The PDK used here is ASAP7 with modified .lib files: the timing, capacitance and power values were changed, while the .lef, .gds and wire RC files are unchanged. All results below are for the modified .lib, and differ from what the original PDK gives.

[src/rtl/cmp_share_arbiter.sv]
// Round-robin arbiter that time-shares one 4-bit magnitude comparator among
// NUM_REQ requesters and returns a registered, ID-tagged result.

module comparator_4 (
   input  logic [3:0] a,
   input  logic [3:0] b,
   output logic       lower,
   output logic       equal,
   output logic       greater
);
   assign lower   = (a < b);
   assign equal   = (a == b);
   assign greater = (a > b);
endmodule

module cmp_share_arbiter #(
   parameter int NUM_REQ = 4,
   parameter int ID_W    = 2,
   parameter int CNT_W   = 8
) (
   input  logic                 clk,
   input  logic                 rst_n,
   input  logic [NUM_REQ-1:0]   req_valid,
   input  logic [4*NUM_REQ-1:0] req_a,
   input  logic [4*NUM_REQ-1:0] req_b,
   output logic [NUM_REQ-1:0]   req_ready,
   output logic                 rsp_valid,
   input  logic                 rsp_ready,
   output logic [ID_W-1:0]      rsp_id,
   output logic                 rsp_lower,
   output logic                 rsp_equal,
   output logic                 rsp_greater,
   output logic                 busy,
   output logic [CNT_W-1:0]     cmp_count
);

   typedef enum logic [1:0] {IDLE, CMP, RESP} state_t;

   state_t                   r_state, w_next;
   logic [NUM_REQ-1:0][3:0]  w_a, w_b;
   logic [ID_W-1:0]          r_ptr, r_owner, w_win;
   logic                     w_found, w_hs;
   logic [3:0]               r_op_a, r_op_b;
   logic                     w_lower, w_equal, w_greater;
   logic                     r_rsp_valid, r_rsp_lower, r_rsp_equal, r_rsp_greater;
   logic [ID_W-1:0]          r_rsp_id;
   logic [CNT_W-1:0]         r_cnt;

   assign w_a = req_a;
   assign w_b = req_b;

   // (p + k) mod NUM_REQ without relying on NUM_REQ being a power of two
   function automatic logic [ID_W-1:0] wrap_add(input logic [ID_W-1:0] p, input int k);
      int s;
      s = int'(p) + k;
      if (s >= NUM_REQ) s = s - NUM_REQ;
      return ID_W'(s);
   endfunction

   always_comb begin
      w_found = 1'b0;
      w_win   = '0;
      for (int k = 0; k < NUM_REQ; k++) begin
         if (!w_found && req_valid[wrap_add(r_ptr, k)]) begin
            w_found = 1'b1;
            w_win   = wrap_add(r_ptr, k);
         end
      end
   end

   assign w_hs = (r_state == IDLE) && w_found;

   comparator_4 u_cmp (
      .a       (r_op_a),
      .b       (r_op_b),
      .lower   (w_lower),
      .equal   (w_equal),
      .greater (w_greater)
   );

   always_ff @(posedge clk or negedge rst_n) begin
      if (!rst_n) r_state <= IDLE;
      else        r_state <= w_next;
   end

   always_comb begin
      w_next = r_state;
      case (r_state)
         IDLE:    if (w_hs) w_next = CMP;
         CMP:     w_next = RESP;
         RESP:    if (rsp_ready) w_next = IDLE;
         default: w_next = IDLE;
      endcase
   end

   always_comb begin
      req_ready = '0;
      if (w_hs) req_ready[w_win] = 1'b1;
      busy = (r_state != IDLE);
   end

   always_ff @(posedge clk or negedge rst_n) begin
      if (!rst_n) begin
         r_ptr   <= '0;
         r_owner <= '0;
         r_op_a  <= '0;
         r_op_b  <= '0;
      end else if (w_hs) begin
         r_op_a  <= w_a[w_win];
         r_op_b  <= w_b[w_win];
         r_owner <= w_win;
         r_ptr   <= wrap_add(w_win, 1);
      end
   end

   // Flags are cleared on acceptance so they read all-zero whenever rsp_valid is low
   always_ff @(posedge clk or negedge rst_n) begin
      if (!rst_n) begin
         r_rsp_valid   <= 1'b0;
         r_rsp_id      <= '0;
         r_rsp_lower   <= 1'b0;
         r_rsp_equal   <= 1'b0;
         r_rsp_greater <= 1'b0;
         r_cnt         <= '0;
      end else if (r_state == CMP) begin
         r_rsp_valid   <= 1'b1;
         r_rsp_id      <= r_owner;
         r_rsp_lower   <= w_lower;
         r_rsp_equal   <= w_equal;
         r_rsp_greater <= w_greater;
      end else if (r_state == RESP && rsp_ready) begin
         r_rsp_valid   <= 1'b0;
         r_rsp_lower   <= 1'b0;
         r_rsp_equal   <= 1'b0;
         r_rsp_greater <= 1'b0;
         r_cnt         <= r_cnt + CNT_W'(1);
      end
   end

   assign rsp_valid   = r_rsp_valid;
   assign rsp_id      = r_rsp_id;
   assign rsp_lower   = r_rsp_lower;
   assign rsp_equal   = r_rsp_equal;
   assign rsp_greater = r_rsp_greater;
   assign cmp_count   = r_cnt;

endmodule

[config.mk]
export PLATFORM = asap7
export DESIGN_NAME = cmp_share_arbiter
export DESIGN_NICKNAME = d
export VERILOG_FILES = /design/src/rtl/cmp_share_arbiter.sv
export SDC_FILE = /design/constraint.sdc
export NUM_CORES = 1
export LEC_CHECK = 0
export ABC_AREA = 1
export BC_NLDM_LIB_FILES = /design/modified/asap7sc7p5t_AO_RVT_FF_nldm_211120.lib /design/modified/asap7sc7p5t_INVBUF_RVT_FF_nldm_220122.lib /design/modified/asap7sc7p5t_OA_RVT_FF_nldm_211120.lib /design/modified/asap7sc7p5t_SIMPLE_RVT_FF_nldm_211120.lib /design/modified/asap7sc7p5t_SEQ_RVT_FF_nldm_220123.lib
export BUFFER_PORTS_ARGS = -buffer_cell BUFx2_ASAP7_75t_R
export CAP_MARGIN = 30
export CORE_MARGIN = 1.2
export CORE_UTILIZATION = 52
export CORNER = BC
export CTS_CLUSTER_SIZE = 28
export DETAILED_ROUTE_END_ITERATION = 6
export HOLD_SLACK_MARGIN = 15.0
export MAX_ROUTING_LAYER = M5
export PLACE_DENSITY = 0.78
export SETUP_SLACK_MARGIN = 5.0
export SYNTH_ARGS = -nofsm -noshare
export SYNTH_HDL_FRONTEND = slang
export SYNTH_SLANG_ARGS = --single-unit
[constraint.sdc]
# times in ps, capacitances in fF
create_clock -name clk -period 270 [get_ports clk]
set_input_delay 27 -clock clk [delete_from_list [all_inputs] [get_ports clk]]
set_output_delay 27 -clock clk [all_outputs]
set_load 3 [all_outputs]
[asap7_excerpts/config.mk]
# Excerpt of asap7/config.mk
# A value set with ?= is a default, which the design's own settings replace.
export DONT_USE_CELLS          = *x1p*_ASAP7* *xp*_ASAP7*
export DONT_USE_CELLS          += SDF* ICG*
export IO_PLACER_H             ?= M4
export IO_PLACER_V             ?= M5
export MIN_ROUTING_LAYER       ?= M2
export MIN_CLK_ROUTING_LAYER   ?= M4
export MAX_ROUTING_LAYER       ?= M7
[asap7_excerpts/tech.lef]
# Excerpt of asap7/lef/asap7_tech_1x_201209.lef
LAYER M2
  TYPE ROUTING ;
  DIRECTION HORIZONTAL ;
  WIDTH 0.018 ;
  PITCH 0.045 0.036 ;
END M2
LAYER M3
  TYPE ROUTING ;
  DIRECTION VERTICAL ;
  PITCH 0.036 ;
  WIDTH 0.018 ;
END M3
LAYER M4
  TYPE ROUTING ;
  DIRECTION HORIZONTAL ;
  PITCH 0.048 ;
  WIDTH 0.024 ;
END M4
LAYER M5
  TYPE ROUTING ;
  DIRECTION VERTICAL ;
  PITCH 0.048 ;
  WIDTH 0.024 ;
END M5
LAYER M6
  TYPE ROUTING ;
  DIRECTION HORIZONTAL ;
  PITCH 0.064 ;
  WIDTH 0.032 ;
END M6
LAYER M7
  TYPE ROUTING ;
  DIRECTION VERTICAL ;
  PITCH 0.064 ;
  WIDTH 0.032 ;
  TYPE ROUTING ;
  DIRECTION VERTICAL ;
END M7
# Excerpt of asap7/lef/asap7sc7p5t_28_R_1x_220121a.lef
SITE asap7sc7p5t
  CLASS CORE ;
  SIZE 0.054 BY 0.270 ;
END asap7sc7p5t
[asap7_excerpts/setRC.tcl]
# Excerpt of asap7/setRC.tcl
# kohm/um and fF/um, for estimates until the routed wires are extracted.
set_layer_rc -layer M2 -resistance 4.62311E-02 -capacitance 1.84542E-01
set_layer_rc -layer M3 -resistance 3.63251E-02 -capacitance 1.53955E-01
set_layer_rc -layer M4 -resistance 2.03083E-02 -capacitance 1.89434E-01
set_layer_rc -layer M5 -resistance 1.93005E-02 -capacitance 1.71593E-01
set_layer_rc -layer M6 -resistance 1.18619E-02 -capacitance 1.76146E-01
set_layer_rc -layer M7 -resistance 1.25311E-02 -capacitance 1.47030E-01
set_wire_rc -signal -resistance 3.23151E-02 -capacitance 1.73323E-01
set_wire_rc -clock -resistance 5.13971E-02 -capacitance 1.44549E-01
[asap7_excerpts/modified/cells.lib]
/* Modified .lib (not the original ASAP7 values) */
/* An excerpt, not the whole library; the values are the modified ones that the flow read. It holds,
   for a selection of cell families, the type with the most instances after synthesis of run 1. It
   also covers part of the worst setup path after layout of run 1. Delay tables are given for some
   arcs of that path, cut to the rows and columns near its slews and loads. Further tables are
   examples, with their first few index points only. All files have the units and conditions of the
   first. Everything else is left out. */
/* /design/modified/asap7sc7p5t_AO_RVT_FF_nldm_211120.lib (modified) */
library (asap7sc7p5t_AO_RVT_FF_nldm_211120) {
  delay_model : table_lookup;
  capacitive_load_unit (1,ff);
  leakage_power_unit : "1pW";
  time_unit : "1ps";
  voltage_unit : "1V";
  nom_voltage : 0.77;
  lu_table_template (delay_template_7x7_x1) {
    variable_1 : input_net_transition;
    variable_2 : total_output_net_capacitance;
  }
  cell (AO21x1_ASAP7_75t_R) {
    area : 0.08748;
    leakage_power () {
      value : 71.3531;
    }
    pin (Y) {
      direction : output;
      function : "(A1 * A2) + (B)";
      timing () {
        related_pin : "A1";
        timing_sense : positive_unate;
        timing_type : combinational;
        cell_rise (delay_template_7x7_x1) {
          index_1 ("5, 10");
          index_2 ("0.72, 1.44, 2.88");
          values ( \
            "15.2588, 18.0737, 23.1157", \
            "16.3453, 19.1648, 24.2001" \
          );
        }
      }
    }
    pin (A1) {
      direction : input;
      capacitance : 0.682009;
      rise_capacitance : 0.682009;
      fall_capacitance : 0.672757;
    }
    pin (A2) {
      direction : input;
      capacitance : 0.69759;
      rise_capacitance : 0.69759;
      fall_capacitance : 0.697401;
    }
    pin (B) {
      direction : input;
      capacitance : 0.697909;
      rise_capacitance : 0.6895;
      fall_capacitance : 0.697909;
    }
  }
}
/* /design/modified/asap7sc7p5t_INVBUF_RVT_FF_nldm_220122.lib (modified) */
library (asap7sc7p5t_INVBUF_RVT_FF_nldm_211120) {
  lu_table_template (delay_template_7x7_x1) {
    variable_1 : input_net_transition;
    variable_2 : total_output_net_capacitance;
  }
  cell (BUFx5_ASAP7_75t_R) {
    area : 0.11664;
    pin (Y) {
      direction : output;
      function : "A";
      timing () {
        related_pin : "A";
        timing_sense : positive_unate;
        timing_type : combinational;
        cell_fall (delay_template_7x7_x1) {
          index_1 ("20, 40");
          index_2 ("5.76, 11.52");
          values ( \
            "17.6556, 20.255", \
            "22.0995, 24.7814" \
          );
        }
      }
    }
    pin (A) {
      direction : input;
      capacitance : 0.783768;
      rise_capacitance : 0.783481;
      fall_capacitance : 0.783768;
    }
  }
  cell (BUFx6f_ASAP7_75t_R) {
    area : 0.1458;
    leakage_power () {
      value : 287.023;
    }
    pin (Y) {
      direction : output;
      function : "A";
    }
    pin (A) {
      direction : input;
      capacitance : 1.50647;
      rise_capacitance : 1.50647;
      fall_capacitance : 1.50247;
    }
  }
  cell (INVx1_ASAP7_75t_R) {
    area : 0.04374;
    leakage_power () {
      value : 35.8778;
    }
    pin (Y) {
      direction : output;
      function : "!A";
      timing () {
        related_pin : "A";
        timing_sense : negative_unate;
        timing_type : combinational;
        cell_fall (delay_template_7x7_x1) {
          index_1 ("5, 10");
          index_2 ("1.44, 2.88, 5.76");
          values ( \
            "7.20803, 10.9942, 18.5311", \
            "8.96848, 12.8478, 20.3113" \
          );
        }
      }
    }
    pin (A) {
      direction : input;
      capacitance : 0.731576;
      rise_capacitance : 0.731535;
      fall_capacitance : 0.731576;
    }
  }
}
/* /design/modified/asap7sc7p5t_OA_RVT_FF_nldm_211120.lib (modified) */
library (asap7sc7p5t_OA_RVT_FF_nldm_211120) {
  lu_table_template (delay_template_7x7_x1) {
    variable_1 : input_net_transition;
    variable_2 : total_output_net_capacitance;
  }
  cell (OAI21x1_ASAP7_75t_R) {
    area : 0.11664;
    leakage_power () {
      value : 136.446;
    }
    pin (Y) {
      direction : output;
      function : "(!A1 * !A2) + (!B)";
      timing () {
        related_pin : "A1";
        timing_sense : negative_unate;
        timing_type : combinational;
        cell_rise (delay_template_7x7_x1) {
          index_1 ("5, 10");
          index_2 ("0.72, 1.44");
          values ( \
            "8.08155, 10.1124", \
            "9.67729, 11.6763" \
          );
        }
      }
    }
    pin (A1) {
      direction : input;
      capacitance : 1.46227;
      rise_capacitance : 1.46227;
      fall_capacitance : 1.44541;
    }
    pin (A2) {
      direction : input;
      capacitance : 1.27313;
      rise_capacitance : 1.27158;
      fall_capacitance : 1.27313;
    }
    pin (B) {
      direction : input;
      capacitance : 1.62709;
      rise_capacitance : 1.62636;
      fall_capacitance : 1.62709;
    }
  }
}
/* /design/modified/asap7sc7p5t_SIMPLE_RVT_FF_nldm_211120.lib (modified) */
library (asap7sc7p5t_SIMPLE_RVT_FF_nldm_250407) {
  lu_table_template (delay_template_7x7) {
    variable_1 : input_net_transition;
    variable_2 : total_output_net_capacitance;
  }
  power_lut_template (power_template_7x7) {
    variable_1 : input_transition_time;
    variable_2 : total_output_net_capacitance;
  }
  cell (AND2x2_ASAP7_75t_R) {
    area : 0.08748;
    cell_leakage_power : 79.5089;
    leakage_power () {
      value : 79.5089;
    }
    pin (Y) {
      direction : output;
      function : "(A * B)";
      internal_power () {
        related_pin : "B";
        rise_power (power_template_7x7) {
          index_1 ("5, 10");
          index_2 ("1.44, 2.88");
          values ( \
            "0.65832, 0.680304", \
            "0.648366, 0.667582" \
          );
        }
      }
    }
    pin (A) {
      direction : input;
      capacitance : 0.559872;
      rise_capacitance : 0.559872;
      fall_capacitance : 0.548694;
    }
    pin (B) {
      direction : input;
      capacitance : 0.571241;
      rise_capacitance : 0.570378;
      fall_capacitance : 0.571241;
    }
  }
  cell (AND2x4_ASAP7_75t_R) {
    area : 0.1458;
    pin (Y) {
      direction : output;
      function : "(A * B)";
      timing () {
        related_pin : "B";
        timing_sense : positive_unate;
        timing_type : combinational;
        cell_rise (delay_template_7x7) {
          index_1 ("5, 10");
          index_2 ("2.88, 5.76");
          values ( \
            "10.3964, 12.2434", \
            "11.4747, 13.3188" \
          );
        }
      }
    }
    pin (A) {
      direction : input;
      capacitance : 1.11701;
      rise_capacitance : 1.11701;
      fall_capacitance : 1.09462;
    }
    pin (B) {
      direction : input;
      capacitance : 1.07643;
      rise_capacitance : 1.07452;
      fall_capacitance : 1.07643;
    }
  }
  cell (NAND2x1_ASAP7_75t_R) {
    area : 0.08748;
    cell_leakage_power : 56.2276;
    leakage_power () {
      value : 56.2276;
    }
    pin (Y) {
      direction : output;
      function : "(!A) + (!B)";
      timing () {
        related_pin : "B";
        timing_sense : negative_unate;
        timing_type : combinational;
        cell_rise (delay_template_7x7) {
          index_1 ("5, 10, 20");
          index_2 ("1.44, 2.88");
          values ( \
            "8.22897, 12.1544", \
            "9.81723, 13.7513", \
            "12.7116, 17.0922" \
          );
        }
      }
    }
    pin (A) {
      direction : input;
      capacitance : 1.2732;
      rise_capacitance : 1.2732;
      fall_capacitance : 1.23347;
    }
    pin (B) {
      direction : input;
      capacitance : 1.27505;
      rise_capacitance : 1.27315;
      fall_capacitance : 1.27505;
    }
  }
  cell (NOR2x1_ASAP7_75t_R) {
    area : 0.08748;
    cell_leakage_power : 54.5888;
    leakage_power () {
      value : 54.5888;
    }
    pin (Y) {
      direction : output;
      function : "(!A * !B)";
      timing () {
        related_pin : "A";
        timing_sense : negative_unate;
        timing_type : combinational;
        cell_rise (delay_template_7x7) {
          index_1 ("5, 10, 20, 40");
          index_2 ("0.72, 1.44, 2.88");
          values ( \
            "5.28561, 6.75721, 9.63547", \
            "6.23502, 7.75359, 10.6463", \
            "7.45817, 9.26872, 12.4829", \
            "9.10194, 11.3297, 15.1752" \
          );
        }
      }
      internal_power () {
        related_pin : "B";
        rise_power (power_template_7x7) {
          index_1 ("5, 10, 20");
          index_2 ("0.72, 1.44, 2.88");
          values ( \
            "0.664366, 0.679719, 0.692068", \
            "0.647295, 0.660028, 0.676808", \
            "0.644279, 0.650739, 0.661441" \
          );
        }
      }
    }
    pin (A) {
      direction : input;
      capacitance : 1.01318;
      rise_capacitance : 0.979058;
      fall_capacitance : 1.01318;
    }
    pin (B) {
      direction : input;
      capacitance : 1.0269;
      rise_capacitance : 1.0269;
      fall_capacitance : 1.02507;
    }
  }
  cell (OR2x2_ASAP7_75t_R) {
    area : 0.08748;
    cell_leakage_power : 153.791;
    leakage_power () {
      value : 153.791;
    }
    pin (Y) {
      direction : output;
      function : "(A) + (B)";
      timing () {
        related_pin : "A";
        timing_sense : positive_unate;
        timing_type : combinational;
        cell_rise (delay_template_7x7) {
          index_1 ("5, 10, 20");
          index_2 ("1.44, 2.88, 5.76");
          values ( \
            "18.1403, 21.1315, 26.4047", \
            "20.1224, 23.1059, 28.3888", \
            "23.8581, 26.8415, 32.1104" \
          );
        }
      }
    }
    pin (A) {
      direction : input;
      capacitance : 0.780802;
      rise_capacitance : 0.763655;
      fall_capacitance : 0.780802;
    }
    pin (B) {
      direction : input;
      capacitance : 0.777977;
      rise_capacitance : 0.777977;
      fall_capacitance : 0.777201;
    }
  }
  cell (TIEHIx1_ASAP7_75t_R) {
    area : 0.04374;
    cell_leakage_power : 0.726471;
    leakage_power () {
      value : 0.726471;
    }
    pin (H) {
      direction : output;
      function : "1";
    }
  }
  cell (XOR2x2_ASAP7_75t_R) {
    area : 0.16038;
    cell_leakage_power : 130.908;
    leakage_power () {
      value : 130.908;
    }
    pin (Y) {
      direction : output;
      function : "(A * !B) + (!A * B)";
      timing () {
        related_pin : "A";
        timing_sense : non_unate;
        timing_type : combinational;
        cell_rise (delay_template_7x7) {
          index_1 ("5, 10");
          index_2 ("1.44, 2.88, 5.76");
          values ( \
            "23.0015, 25.5757, 29.9579", \
            "24.4626, 27.0409, 31.4222" \
          );
        }
      }
    }
    pin (A) {
      direction : input;
      capacitance : 1.1452;
      rise_capacitance : 1.05653;
      fall_capacitance : 1.1452;
    }
    pin (B) {
      direction : input;
      capacitance : 1.244;
      rise_capacitance : 1.244;
      fall_capacitance : 1.23648;
    }
  }
}
/* /design/modified/asap7sc7p5t_SEQ_RVT_FF_nldm_220123.lib (modified) */
library (asap7sc7p5t_SEQ_RVT_FF_nldm_220123) {
  lu_table_template (delay_template_7x7) {
    variable_1 : input_net_transition;
    variable_2 : total_output_net_capacitance;
  }
  power_lut_template (passive_power_template_7x1) {
    variable_1 : input_transition_time;
  }
  cell (DFFASRHQNx1_ASAP7_75t_R) {
    area : 0.37908;
    leakage_power () {
      value : 156.35;
    }
    pin (QN) {
      direction : output;
      function : "IQN";
      timing () {
        related_pin : "CLK";
        timing_sense : non_unate;
        timing_type : rising_edge;
        cell_fall (delay_template_7x7) {
          index_1 ("10, 20, 40");
          index_2 ("0.72, 1.44, 2.88, 5.76");
          values ( \
            "44.5239, 49.1141, 56.5046, 67.7721", \
            "47.8025, 52.3855, 59.7859, 71.0541", \
            "52.6581, 57.2372, 64.6269, 75.9042" \
          );
        }
      }
    }
    pin (CLK) {
      direction : input;
      capacitance : 0.69435;
      rise_capacitance : 0.69435;
      fall_capacitance : 0.694082;
      internal_power () {
        when : "(!D * !RESETN * !SETN * !QN)";
        rise_power (passive_power_template_7x1) {
          index_1 ("5, 10, 20");
          values ( \
            "0.431505, 0.425261, 0.419214" \
          );
        }
      }
    }
    pin (D) {
      direction : input;
      capacitance : 0.860332;
      rise_capacitance : 0.860332;
      fall_capacitance : 0.856305;
    }
    pin (RESETN) {
      direction : input;
      capacitance : 1.10801;
      rise_capacitance : 1.10801;
      fall_capacitance : 1.10442;
    }
    pin (SETN) {
      direction : input;
      capacitance : 1.60695;
      rise_capacitance : 1.60371;
      fall_capacitance : 1.60695;
    }
    ff (IQN,IQNN) {
      clear : "!SETN";
      clocked_on : "CLK";
      next_state : "!D";
      preset : "!RESETN";
    }
  }
}
# results with the modified .lib
# Cells and area after synthesis of run 1, for the excerpt's cell types
[synth_cell_usage]
columns = ["cell_type", "n", "area_um2"]
rows = [
  ["NOR2x1", 58, 5.074],
  ["INVx1", 42, 1.837],
  ["DFFASRHQNx1", 28, 10.614],
  ["AND2x2", 24, 2.100],
  ["NAND2x1", 9, 0.787],
  ["XOR2x2", 8, 1.283],
  ["AND2x4", 8, 1.166],
  ["AO21x1", 7, 0.612],
  ["BUFx6f", 5, 0.729],
  ["OAI21x1", 4, 0.467],
  ["OR2x2", 1, 0.087],
  ["TIEHIx1", 1, 0.044],
  ["other types (16)", 72, 9.885],
  ["total", 267, 34.686],
]

# Cell delays on the worst setup path of the routed design of run 1
# With extracted wires. A load is pins plus wire; the timer also models wire resistance, so a delay can differ from the table's value at that load.
[layout_path_start]
path_kind = "flip-flop to output port"
launch_clock_arrival_ps = 32.3
[layout_path_arcs]
columns = ["cell_type", "pins", "edges", "wire_delay_in_ps", "input_transition_ps", "load_fF", "cell_delay_ps"]
rows = [
  ["DFFASRHQNx1", "CLK->QN", "rise->fall", 0.0, 34.1, 1.65, 56.9],
  ["BUFx5", "A->Y", "fall->fall", 0.1, 23.9, 7.70, 19.0],
  ["BUFx6f", "A->Y", "fall->fall", 0.3, 10.7, 9.03, 11.5],
  ["NOR2x1", "A->Y", "fall->rise", 1.9, 11.3, 1.06, 7.1],
  ["NOR2x1", "A->Y", "rise->fall", 0.1, 7.9, 2.83, 9.9],
  ["AND2x2", "B->Y", "fall->fall", 0.2, 14.4, 1.98, 13.1],
  ["NOR2x1", "A->Y", "fall->rise", 0.2, 6.5, 2.27, 8.6],
  ["AND3x1", "A->Y", "rise->rise", 0.1, 13.7, 0.81, 13.7],
  ["INVx1", "A->Y", "rise->fall", 0.1, 7.1, 2.49, 10.7],
  ["NAND2x1", "B->Y", "fall->rise", 0.2, 16.3, 2.77, 15.5],
  ["BUFx5", "A->Y", "rise->rise", 0.1, 22.1, 2.14, 15.1],
  ["AND2x4", "B->Y", "rise->rise", 0.1, 5.8, 1.95, 9.9],
  ["BUFx6f", "A->Y", "rise->rise", 0.3, 5.2, 3.16, 8.6],
]
[layout_path_end]
arrival_time_ps = 235.8
t_required_ps = 243.0
slack_ps = 7.2

# results with the modified .lib
==> summary.md, run 1 <==
| Metric | Value |
|---|---|
| Outcome | finished clean |
| Syn Area/Cell | 0.130 µm² |
| CP max stage cell | DFFASRHQNx1 |
| M3 routed WL | approximately 270 µm |
| Reg2Reg Launch Point | r_ptr[0]$_DFFE_PN0P_ |
| Top delay family on crit path | simple AND/OR/NAND/NOR gates |
| Total Nets Final | between 400 and 500 |
| Drt pass-1 iters | 4 |
| Placed cell count | 407 |
| Main synth FF type | DFFASRHQNx1 |
| WS Path Type | reg2out |
| Worst Path Arrival | ~240 ps |
| Die width | around 11 µm |
| # rows | 29 |
| # setup viols final | 0 |
| Area Growth Syn to Fin | 29.2% |
| Slowest stage delay, CP | 57 ps |
| Largest net degree at the start of global routing | 29 |
| Core Area | around 63 µm² |
| Clk pin slew, worst setup/hold paths | roughly 34 ps |
| DR vias/cell | 5.24 |
| H-tree depth | 1 |
| Period utilization | about 97% |
| Crit path max fanout | 7 |
| Via Count | around 2,300 |
| Avg WL per Cell | ~1.2 µm |
| Ys async rst share | between 90% and 100% |
| Unrepaired setup endpoints after global routing | true |
| First-pass GRT wire length | 953 µm |
| HP Class | in2async |
| Achievable Freq | 3800 MHz |
| Clk_skew | 3.55 ps |
| M2 WL | 229 µm |
| Vias in the first global route | 2,347 |
| Die ar. | approximately 110 µm² |
| Wire length on M4 | about 36 µm |
| Seq/Total Area, Yosys | roughly 31% |
| Synth cell types | 28 |
| Root buffer cell | BUFx2 |
| Relative slew slack | a little under three quarters |
| Mapped Area | about 35 µm² |
| Leading post-synthesis cells by cell area | DFFASRHQNx1, NOR2x1, NOR3x1 |
| FF+latch count, synth | 28 |
| Reg2Reg Setup Slack | ~13 ps |
| Total GRT Usage | 8.20% |
| Inserted Diodes | 0 |
| Worst reg2reg path depth | 18 |
| CP endpoint kind | output port |
| # IOs | 58 |
| Hpwl dp | 455 µm |
| Post-Layout Inst Area | roughly 45 µm² |
| CTS tree | done |
| Setup TNS | 0 ps |
| Placer Congestion | approximately 0.56 |
| Max Root-Sink Buffers | 2 |
| Slew Limit Fails | 0 |
| Iter 0 DRT Violations | 40 |
| Cells along the critical path | BUFx5 > BUFx6f > NOR2x1 > NOR2x1 > AND2x2 > NOR2x1 > AND3x1 > INVx1 > NAND2x1 > BUFx5 > AND2x4 > BUFx6f |
| Post-Layout Cell Count | between 400 and 500 |
| Setup crit start kind | flip-flop |
| WL final | ~560 µm |
| Worst-Margin Slew | about 92 ps |
| Initial Util | 54.7% |
| Required time of the critical path | approximately 240 ps |
| Worst Path Buf+Inv | 5 |
| Min cycle time layout | ~260 ps |
| Final Hold Fails | 0 |
| Cells after Synth | between 200 and 300 |
| Core Util, Final | between 70% and 80% |
| Worst R2R End | r_op_a[0]$_DFFE_PN0P_ |
| Yosys warning count | 1 |
| Die height | 10.6 µm |
| Most used cell, CP | NOR2x1 |
| DRC Markers | 0 |
| Max_cap viols | 0 |
| Layout cell share with drive strength beyond 1 | 44.4% |
| Clock sink total | 28 |
| Clk Latency, worst-skew pair | approximately 32 ps |
| Port Buf Inserts | 57 |
| Post-synth top area cell | DFFASRHQNx1 |
| Antenna Nets Post-Route | 0 |
| Total CTS buffers | 3 |
| Post-DP Area | 41.2 µm² |
| Gr ovfl total | 0 |
| Area share of the largest cell type after synthesis | a little under a third |
cell usage in the layout (no fill, tap or decap):
master	Yosys	layout
DFFASRHQNx1	28	28
NAND2x2	1	1
AOI21x1	4	4
AND2x4	8	9
AO21x2	1	1
AND4x1	1	1
BUFx3	3	14
AO21x1	7	7
OA211x2	1	1
AOI22x1	2	2
INVx4	0	2
AND2x2	24	23
BUFx5	0	2
NOR3x2	1	1
AND3x1	6	6
XNOR2x2	1	1
OAI21x1	4	4
NOR3x1	29	29
INVx2	2	2
OR2x2	1	1
BUFx6f	5	3
NOR2x1	58	57
NOR2x2	15	16
NAND2x1	9	9
OA21x2	2	2
INVx3	2	1
BUFx4f	1	1
BUFx2	0	84
XOR2x2	8	8
INVx1	42	42
TIEHIx1	1	28
how the worst max path moves through the flow:
stage                         startpoint                     to  slack [ps]  depth (start not counted)
floorplan           r_ptr[0]$_DFFE_PN0P_  r_op_a[0]$_DFFE_PN0P_          43                         15
global placement    r_ptr[0]$_DFFE_PN0P_  r_op_a[2]$_DFFE_PN0P_          31                         16
detailed placement  r_ptr[0]$_DFFE_PN0P_  r_op_a[2]$_DFFE_PN0P_          27                         16
CTS                 r_ptr[0]$_DFFE_PN0P_           req_ready[3]           5                         10
global route        r_ptr[0]$_DFFE_PN0P_           req_ready[3]        -0.1                         12
finish              r_ptr[0]$_DFFE_PN0P_           req_ready[3]           7                         12
per-layer routing:
metal | part of all wire (%) | up-vias | GRT usage [%]
M3 | 48 | 96 | 12.9
M1 | - | 1023 | -
M4 | 6.5 | 23 | 1.42
M2 | 41 | 1207 | 14.1
M7 | 0 | - | -
M5 | 4.3 | 0 | 2.22
M6 | 0 | 0 | -
sequential cells by signal, indices dropped and copies added, names as in the netlist:
| signal | flops |
|---|---|
| rsp_equal | 1 |
| cmp_count | 8 |
| r_owner | 2 |
| r_op_a | 4 |
| rsp_id | 2 |
| rsp_greater | 1 |
| r_ptr | 2 |
| r_state | 2 |
| rsp_valid | 1 |
| rsp_lower | 1 |
| r_op_b | 4 |
cells in the mapped netlist, types with 2 or more instances:
library cell   n
NOR2x1        58
INVx1         42
NOR3x1        29
DFFASRHQNx1   28
AND2x2        24
NOR2x2        15
NAND2x1        9
AND2x4         8
XOR2x2         8
AO21x1         7
AND3x1         6
BUFx6f         5
AOI21x1        4
OAI21x1        4
BUFx3          3
AOI22x1        2
INVx2          2
INVx3          2
OA21x2         2
logic make-up (layout without fill, tap and decap cells):
family / after synthesis / count (layout) / share of synthesized area (%)
xor gates and xnor gates: 9 / 9 / 4.16
AOI/OAI and AO/OA: 21 / 21 / 6.52
and+or+nand+nor: 153 / 153 / 49.3
DFF: 28 / 28 / 30.6
other: 1 / 28 / 0.126
buffers and inverters: 55 / 151 / 9.25
area by class of cell:
class	count	area, µm²
flip-flops and latches	28	10.6
well taps	58	1.69
clock buffers	3	0.219
multi-input cells	183	20.9
tie cells	28	1.22
fillers	341	18.6
clock inverters	1	0.0875
repair buffers	101	7.92
inverters	46	2.11
stage by stage:
stage               setup slack (ps)  hold WS, ps
finish                          7.17         18.2
global route                  -0.122         19.4
detailed placement              27.4         36.8
CTS                             5.40         19.5
global placement                31.5         36.9
floorplan                       42.8         7.22
timing repair:
item	4_1_cts	5_1_grt
gates resized for setup	2	8
hold buffers	25	0
setup buffers	1	11
pin swaps	0	9
endpoints found under the hold margin	37	0
endpoints found under the setup margin	4	8
cloned	0	1
worst reg2reg max path, delay by kind of cell, from the launching register on:
| family | cells | stage delay [ps] |
|---|---|---|
| and+or+nand+nor | 12 | 105 |
| DFF | 1 | 57 |
| buffers and inverters | 6 | 83 |
Power of run 1 is not shown: default switching activity piles up to over one toggle a cycle in this logic, so the estimate is an artifact.
==> inputs of run 2 (changes only) <==
--- a/config.mk
+++ b/config.mk
@@ -14,10 +14,10 @@
 export CORNER = BC
 export CTS_CLUSTER_SIZE = 28
 export DETAILED_ROUTE_END_ITERATION = 6
+export GPL_TIMING_DRIVEN = 0
 export HOLD_SLACK_MARGIN = 15.0
 export MAX_ROUTING_LAYER = M5
 export PLACE_DENSITY = 0.78
-export SETUP_SLACK_MARGIN = 5.0
 export SYNTH_ARGS = -nofsm -noshare
 export SYNTH_HDL_FRONTEND = slang
 export SYNTH_SLANG_ARGS = --single-unit
# results with the modified .lib
==> run 2 against run 1 <==
  * Sequential share of layout area increased by 0.85 points
  * Final cell count is 4.0% lower
  * Critical path depth did not move
  * Critical path type unchanged
==> summary.md, run 2 (synthesis results as in run 1) <==
| Metric | Value |
|---|---|
| Final Hold Fails | 0 (unchanged) |
| Layout cell share with drive strength beyond 1 | 41.4% (-3.0 points) |
| Wire length on M4 | 31 µm (-14%) |
| H-tree depth | 1 (unchanged) |
| Hold Crit Depth | 5 |
| # rows | 29 (unchanged) |
| Crit path max fanout | 10 (+3) |
| Relative slew slack | 72.3% (+1.1 points) |
| WS Path Type | reg2out |
| CP max stage cell | DFFASRHQNx1 |
| Period utilization | 96.2% (-1.2 points) |
| Top delay family on crit path | simple AND/OR/NAND/NOR gates |
| Most frequent cells in the layout | BUFx2, NOR2x1, INVx1, NOR3x1 |
| Total CTS buffers | 3 (unchanged) |
| Post-Layout Inst Area | 43.3 µm² (-3.4%) |
| WL final | 541 µm (-2.9%) |
| Drt pass-1 iters | 4 (unchanged) |
| Cells along the critical path | BUFx3 > BUFx6f > AND2x2 > NOR2x1 > NAND2x1 > NOR2x1 > AND3x1 > INVx1 > NAND2x1 > BUFx6f > AND2x2 > BUFx2 |
| Post_cts resized | 0 (-2) |
| Outcome | finished clean |
| Worst reg2reg path depth | 17 (-1) |
| Gr ovfl total | 0 (unchanged) |
| Setup crit start kind | flip-flop |
| Min cycle time layout | 260 ps (-3.23 ps) |
| Die width | 10.6 µm (unchanged) |
| Core Area | 63.4 µm² (unchanged) |
| Avg WL per Cell | 1.26 µm (+1.2%) |
| M2 WL | 230 µm (+0.44%) |
| # IOs | 58 (unchanged) |
| Setup TNS | 0 ps (unchanged) |
| Clk_skew | 2.90 ps (-0.647 ps) |
| DR vias/cell | 5.18 (-1.2%) |
| Iter 0 DRT Violations | 22 (-45%) |
| Post-DP Area | 41.7 µm² (+1.2%) |
| Via Count | 2,227 (-5.2%) |
| Root buffer cell | BUFx2 |
| Clk Latency, worst-skew pair | 31 ps (-2 ps) |
| Hpwl dp | 458 µm (+0.61%) |
| Most common cell after layout, fill and taps aside | BUFx2 |
| Area Growth Syn to Fin | 24.7% |
| Achievable Freq | 3850 MHz (+1.2%) |
| Max reg flops | 8 (unchanged) |
| # setup viols final | 0 (unchanged) |
| Total Nets Final | 413 (-4.0%) |
| Core Util, Final | 68.2% (-2.4 points) |
| Slew Limit Fails | 0 (unchanged) |
| Placer Congestion | 0.558 (-0.50%) |
| Clk pin slew, worst setup/hold paths | 31 ps (-3 ps) |
| Hold WS | 15.3 ps (-2.94 ps) |
| HP Class | in2reg |
| Clock sink total | 28 (unchanged) |
| Unrepaired setup endpoints after global routing | false |
| DRC Markers | 0 (unchanged) |
| Antenna Nets Post-Route | 0 (unchanged) |
| Port Buf Inserts | 57 (unchanged) |
| Slowest stage delay, CP | 51 ps (-6 ps) |
| CP endpoint kind | output port |
| Max Root-Sink Buffers | 2 (unchanged) |
| Worst Path Arrival | 233 ps (-3 ps) |
| Initial Util | 54.7% (unchanged) |
| Max_cap viols | 0 (unchanged) |
| Largest net degree at the start of global routing | 29 (unchanged) |
| Required time of the critical path | 243 ps (about the same) |
| Worst-Margin Slew | 88.5 ps (-3.38 ps) |
| Inserted Diodes | 0 (unchanged) |
| Die ar. | 112 µm² (unchanged) |
| Worst Path Buf+Inv | 5 (unchanged) |
| Vias in the first global route | 2,360 (+0.55%) |
| Stages on worst setup path | 12 (unchanged) |
| Die height | 10.6 µm (unchanged) |
| Number of fillers in the final layout | 342 (+0.29%) |
| CTS tree | done |
| First-pass GRT wire length | 978 µm (+2.6%) |
| M3 routed WL | 252 µm (-5.6%) |
| Total GRT Usage | 8.47% (+0.27 points) |
run 2: cell count changes in the layout (fill, tap and decap cells not counted), sizes merged:
cell / before / now
INV: 47 / 46
BUF: 104 / 87
run 2: stage by stage:
stage / setup slack (ps) / instances
2_1_floorplan: 42.8 / 294
3_3_place_gp: 28.2 / 409
3_5_place_dp: 26.9 / 409
4_1_cts: 10.0 / 430
5_1_grt: 0.582 / 430
6_report: 10.4 / 430
run 2: final timing paths:
check,from,endpoint,slack [ps]
max in group asynchronous,rst_n,r_op_a[1]$_DFFE_PN0P_,225
worst min-delay path,req_b[3],r_op_b[3]$_DFFE_PN0P_,15
min in group asynchronous,rst_n,cmp_count[4]$_DFFE_PN0P_,23
worst max register to register,r_ptr[0]$_DFFE_PN0P_,r_op_b[0]$_DFFE_PN0P_,39
worst min register to register,r_owner[0]$_DFFE_PN0P_,r_owner[0]$_DFFE_PN0P_,52
worst max-delay path,r_ptr[0]$_DFFE_PN0P_,req_ready[3],10
run 2: repair_timing:
item | CTS | global route
hold buffers | 17 | 0
endpoints found under the hold margin | 37 | 0
setup buffers | 1 | 0
endpoints found under the setup margin | 4 | 0
run 2: layer usage:
layer	vias to the layer above	part of all wire, %	track usage, %
M1	988	-	-
M2	1119	43	14.7
M3	94	47	13.0
M4	26	5.7	1.45
M5	0	5.0	2.52
M6	0	0	-
M7	-	0	-
run 2: area by class of cell:
class                      instances  area [µm²]  share of cell area (%)
buffer                             9        1.11                    2.56
clock buffer                       3       0.219                   0.506
inverter                          46        2.10                    4.85
multi-input combinational        183        20.8                    48.1
sequential                        28        10.6                    24.5
tap                               58        1.69                    3.91
tie                               28        1.22                    2.83
timing repair buffer              75        5.48                    12.7
run 2: worst reg2reg max path: cells and delay by family, from the launching register on:
kind          cells  stage delay (ps)
simple gates     12              102
buf+inv           5               66
flops             1               51
Power of run 2 is left out for the same reason.
==> inputs of run 3 (changes only) <==
--- a/config.mk
+++ b/config.mk
@@ -9,15 +9,17 @@
 export BC_NLDM_LIB_FILES = /design/modified/asap7sc7p5t_AO_RVT_FF_nldm_211120.lib /design/modified/asap7sc7p5t_INVBUF_RVT_FF_nldm_220122.lib /design/modified/asap7sc7p5t_OA_RVT_FF_nldm_211120.lib /design/modified/asap7sc7p5t_SIMPLE_RVT_FF_nldm_211120.lib /design/modified/asap7sc7p5t_SEQ_RVT_FF_nldm_220123.lib
 export BUFFER_PORTS_ARGS = -buffer_cell BUFx2_ASAP7_75t_R
 export CAP_MARGIN = 30
+export CELL_PAD_IN_SITES_DETAIL_PLACEMENT = 1
+export CELL_PAD_IN_SITES_GLOBAL_PLACEMENT = 2
 export CORE_MARGIN = 1.2
-export CORE_UTILIZATION = 52
+export CORE_UTILIZATION = 36
 export CORNER = BC
 export CTS_CLUSTER_SIZE = 28
 export DETAILED_ROUTE_END_ITERATION = 6
 export GPL_TIMING_DRIVEN = 0
 export HOLD_SLACK_MARGIN = 15.0
 export MAX_ROUTING_LAYER = M5
-export PLACE_DENSITY = 0.78
+export PLACE_DENSITY_LB_ADDON = 0.1
 export SYNTH_ARGS = -nofsm -noshare
 export SYNTH_HDL_FRONTEND = slang
 export SYNTH_SLANG_ARGS = --single-unit
# results with the modified .lib
==> run 3 against run 2 <==
  * First-iteration DRC count increased by 32%
  * Highest routed layer unchanged
  * Sequential cell count unchanged
  * Setup slack improved by 1.6 ps
  * Utilization decreased by 20 points
  * Hold slack got worse by 0.52 ps
  * Clock-buffer cell count unchanged
  * Critical endpoint is now req_ready[2]
  * Final cell count increased by 3.7%
  * Die area increased by 34%
  * Critical path depth decreased by 2
==> summary.md, run 3 (synthesis results as in run 1) <==
| Metric | Value |
|---|---|
| Outcome | finished clean |
| CP endpoint kind | output port |
| Worst reg2reg path depth | 15 (-2) |
| DRC Markers | 0 (unchanged) |
| Hpwl dp | 501 µm (+9.3%) |
| WL final | 595 µm (+10%) |
| Slew Limit Fails | 0 (unchanged) |
| Max_cap viols | 0 (unchanged) |
| # setup viols final | 0 (unchanged) |
| # IOs | 58 (unchanged) |
| Worst Path Arrival | 231 ps (-2 ps) |
| Reg2Reg Setup Slack | 36 ps (-3 ps) |
| Total Nets Final | 417 (+0.97%) |
| CP max stage cell | DFFASRHQNx1 |
| Final worst slack | 12.0 ps (+1.60 ps) |
| CTS tree | done |
| Post-DP Area | 42.1 µm² (+0.84%) |
| Inserted Diodes | 0 (unchanged) |
| Vias in the first global route | 2,387 (+1.1%) |
| Period utilization | 95.6% (-0.59 points) |
| Total GRT Usage | 6.70% (-1.8 points) |
| Clk_skew | 2.66 ps (-0.242 ps) |
| Relative slew slack | 72.1% (-0.24 points) |
| Crit path max fanout | 10 (unchanged) |
| Antenna Nets Post-Route | 0 (unchanged) |
| Total CTS buffers | 3 (unchanged) |
| Drt pass-1 iters | 2 (-2) |
| Achievable Freq | 3880 MHz (+0.62%) |
| Layout cell share with drive strength beyond 1 | 42.0% (+0.62 points) |
| Avg WL per Cell | 1.33 µm (+6.0%) |
| Top delay family on crit path | simple AND/OR/NAND/NOR gates |
| Cells along the critical path | BUFx3 > BUFx6f > AND2x2 > NOR2x1 > AND2x2 > AO21x2 > INVx3 > AND2x2 > AND2x4 > BUFx2 |
| Die width | 12.2 µm (+16%) |
| Clock sink total | 28 (unchanged) |
| Clk Latency, worst-skew pair | 31 ps (about the same) |
| Core Util, Final | 47.8% (-20 points) |
| Area Growth Syn to Fin | 26.7% |
| Max reg flops | 8 (unchanged) |
| Number of fillers in the final layout | 676 (+98%) |
| Reg2Reg Launch Point | r_ptr[0]$_DFFE_PN0P_ |
| Clk pin slew, worst setup/hold paths | 33 ps (+2 ps) |
| Worst-Margin Slew | 89.3 ps (+0.784 ps) |
| Die height | 12.2 µm (+16%) |
| Core Area | 91.9 µm² (+45%) |
| Min cycle time layout | 258 ps (-1.60 ps) |
| Placer Congestion | 0.529 (-5.1%) |
| Required time of the critical path | 243 ps (about the same) |
| Endpoint, Worst Hold | r_op_b[3]$_DFFE_PN0P_ |
| Setup crit start kind | flip-flop |
| Setup TNS | 0 ps (unchanged) |
| Setup WS pre-CTS | 21.6 ps (-5.30 ps) |
| Slowest stage delay, CP | 51 ps (about the same) |
| Most frequent cells in the layout | BUFx2, NOR2x1, INVx1, NOR3x1 |
| Worst Path Buf+Inv | 4 (-1) |
| Most common cell after layout, fill and taps aside | BUFx2 |
| Largest net degree at the start of global routing | 29 (unchanged) |
| H-tree depth | 1 (unchanged) |
| DR vias/cell | 5.19 (+0.18%) |
| CP Launch Point | r_ptr[0]$_DFFE_PN0P_ |
| Post-Layout Inst Area | 43.9 µm² (+1.6%) |
| Max Root-Sink Buffers | 2 (unchanged) |
| Unrepaired setup endpoints after global routing | false |
| Hold Crit Depth | 5 (unchanged) |
| Die ar. | 149 µm² (+34%) |
| Gr ovfl total | 0 (unchanged) |
| Worst R2R End | r_op_b[1]$_DFFE_PN0P_ |
| Final Hold Fails | 0 (unchanged) |
| # rows | 35 (+21%) |
| Min-delay src | req_b[3] |
| Root buffer cell | BUFx2 |
| Most used cell, CP | AND2x2 |
| Initial Util | 37.8% (-17 points) |
| First-pass GRT wire length | 1040 µm (+5.9%) |
| Port Buf Inserts | 57 (unchanged) |
| Iter 0 DRT Violations | 29 (+32%) |
| HP Class | in2reg |
| WS Path Type | reg2out |
| Via Count | 2,314 (+3.9%) |
==> run 3: final cells by class <==
| type | count | area [µm²] | share of cell area, % |
|---|---|---|---|
| Buffer | 9 | 1.11 | 2.52 |
| Sequential cell | 28 | 10.6 | 24.2 |
| Clock buffer | 3 | 0.219 | 0.498 |
| Inverter | 46 | 2.10 | 4.78 |
| Tap cell | 70 | 2.04 | 4.64 |
| Tie cell | 28 | 1.22 | 2.79 |
| Multi-Input combinational cell | 183 | 20.8 | 47.4 |
| Timing Repair Buffer | 79 | 5.82 | 13.2 |
==> run 3: tightest hold or removal path: cells and delay by family <==
kind / cells / cell delay, ps
buffers and inverters: 1 / 9
and+or+nand+nor: 3 / 22
AOI/OAI and AO/OA: 1 / 7
==> run 3: stage by stage <==
step / hold WS [ps] / instances
after floorplan: 7.22 / 294
after global placement: 37.1 / 421
after detailed placement: 36.8 / 421
after CTS: 15.3 / 443
after global routing: 15.3 / 446
final: 14.7 / 446
==> run 3: routing by layer <==
| layer | vias to the layer above | global-route usage (%) | wire length, µm |
|---|---|---|---|
| M4 | 29 | 0.585 | 19 |
| M3 | 65 | 9.68 | 258 |
| M2 | 1224 | 12.5 | 278 |
| M5 | 0 | 2.44 | 38 |
| M7 | - | - | 0 |
| M1 | 996 | - | - |
| M6 | 0 | - | 0 |
==> run 3: repair_timing <==
item / in CTS / in global routing
hold buffers: 18 / 0
hold endpoints to repair: 37 / 0
endpoints found under the setup margin: 4 / 2
pin swaps: 0 / 1
setup buffers: 1 / 3
resized for setup: 0 / 0
==> run 3: worst max-delay path by stage <==
stage | cells past startpoint | to | slack [ps]
after floorplan | 15 | r_op_a[0]$_DFFE_PN0P_ | 43
after global placement | 15 | r_op_a[1]$_DFFE_PN0P_ | 22
after detailed placement | 15 | r_op_a[0]$_DFFE_PN0P_ | 22
after CTS | 12 | req_ready[3] | 7
after global routing | 14 | req_ready[1] | 0.9
final | 10 | req_ready[2] | 12
Power of run 3 is left out for the same reason.
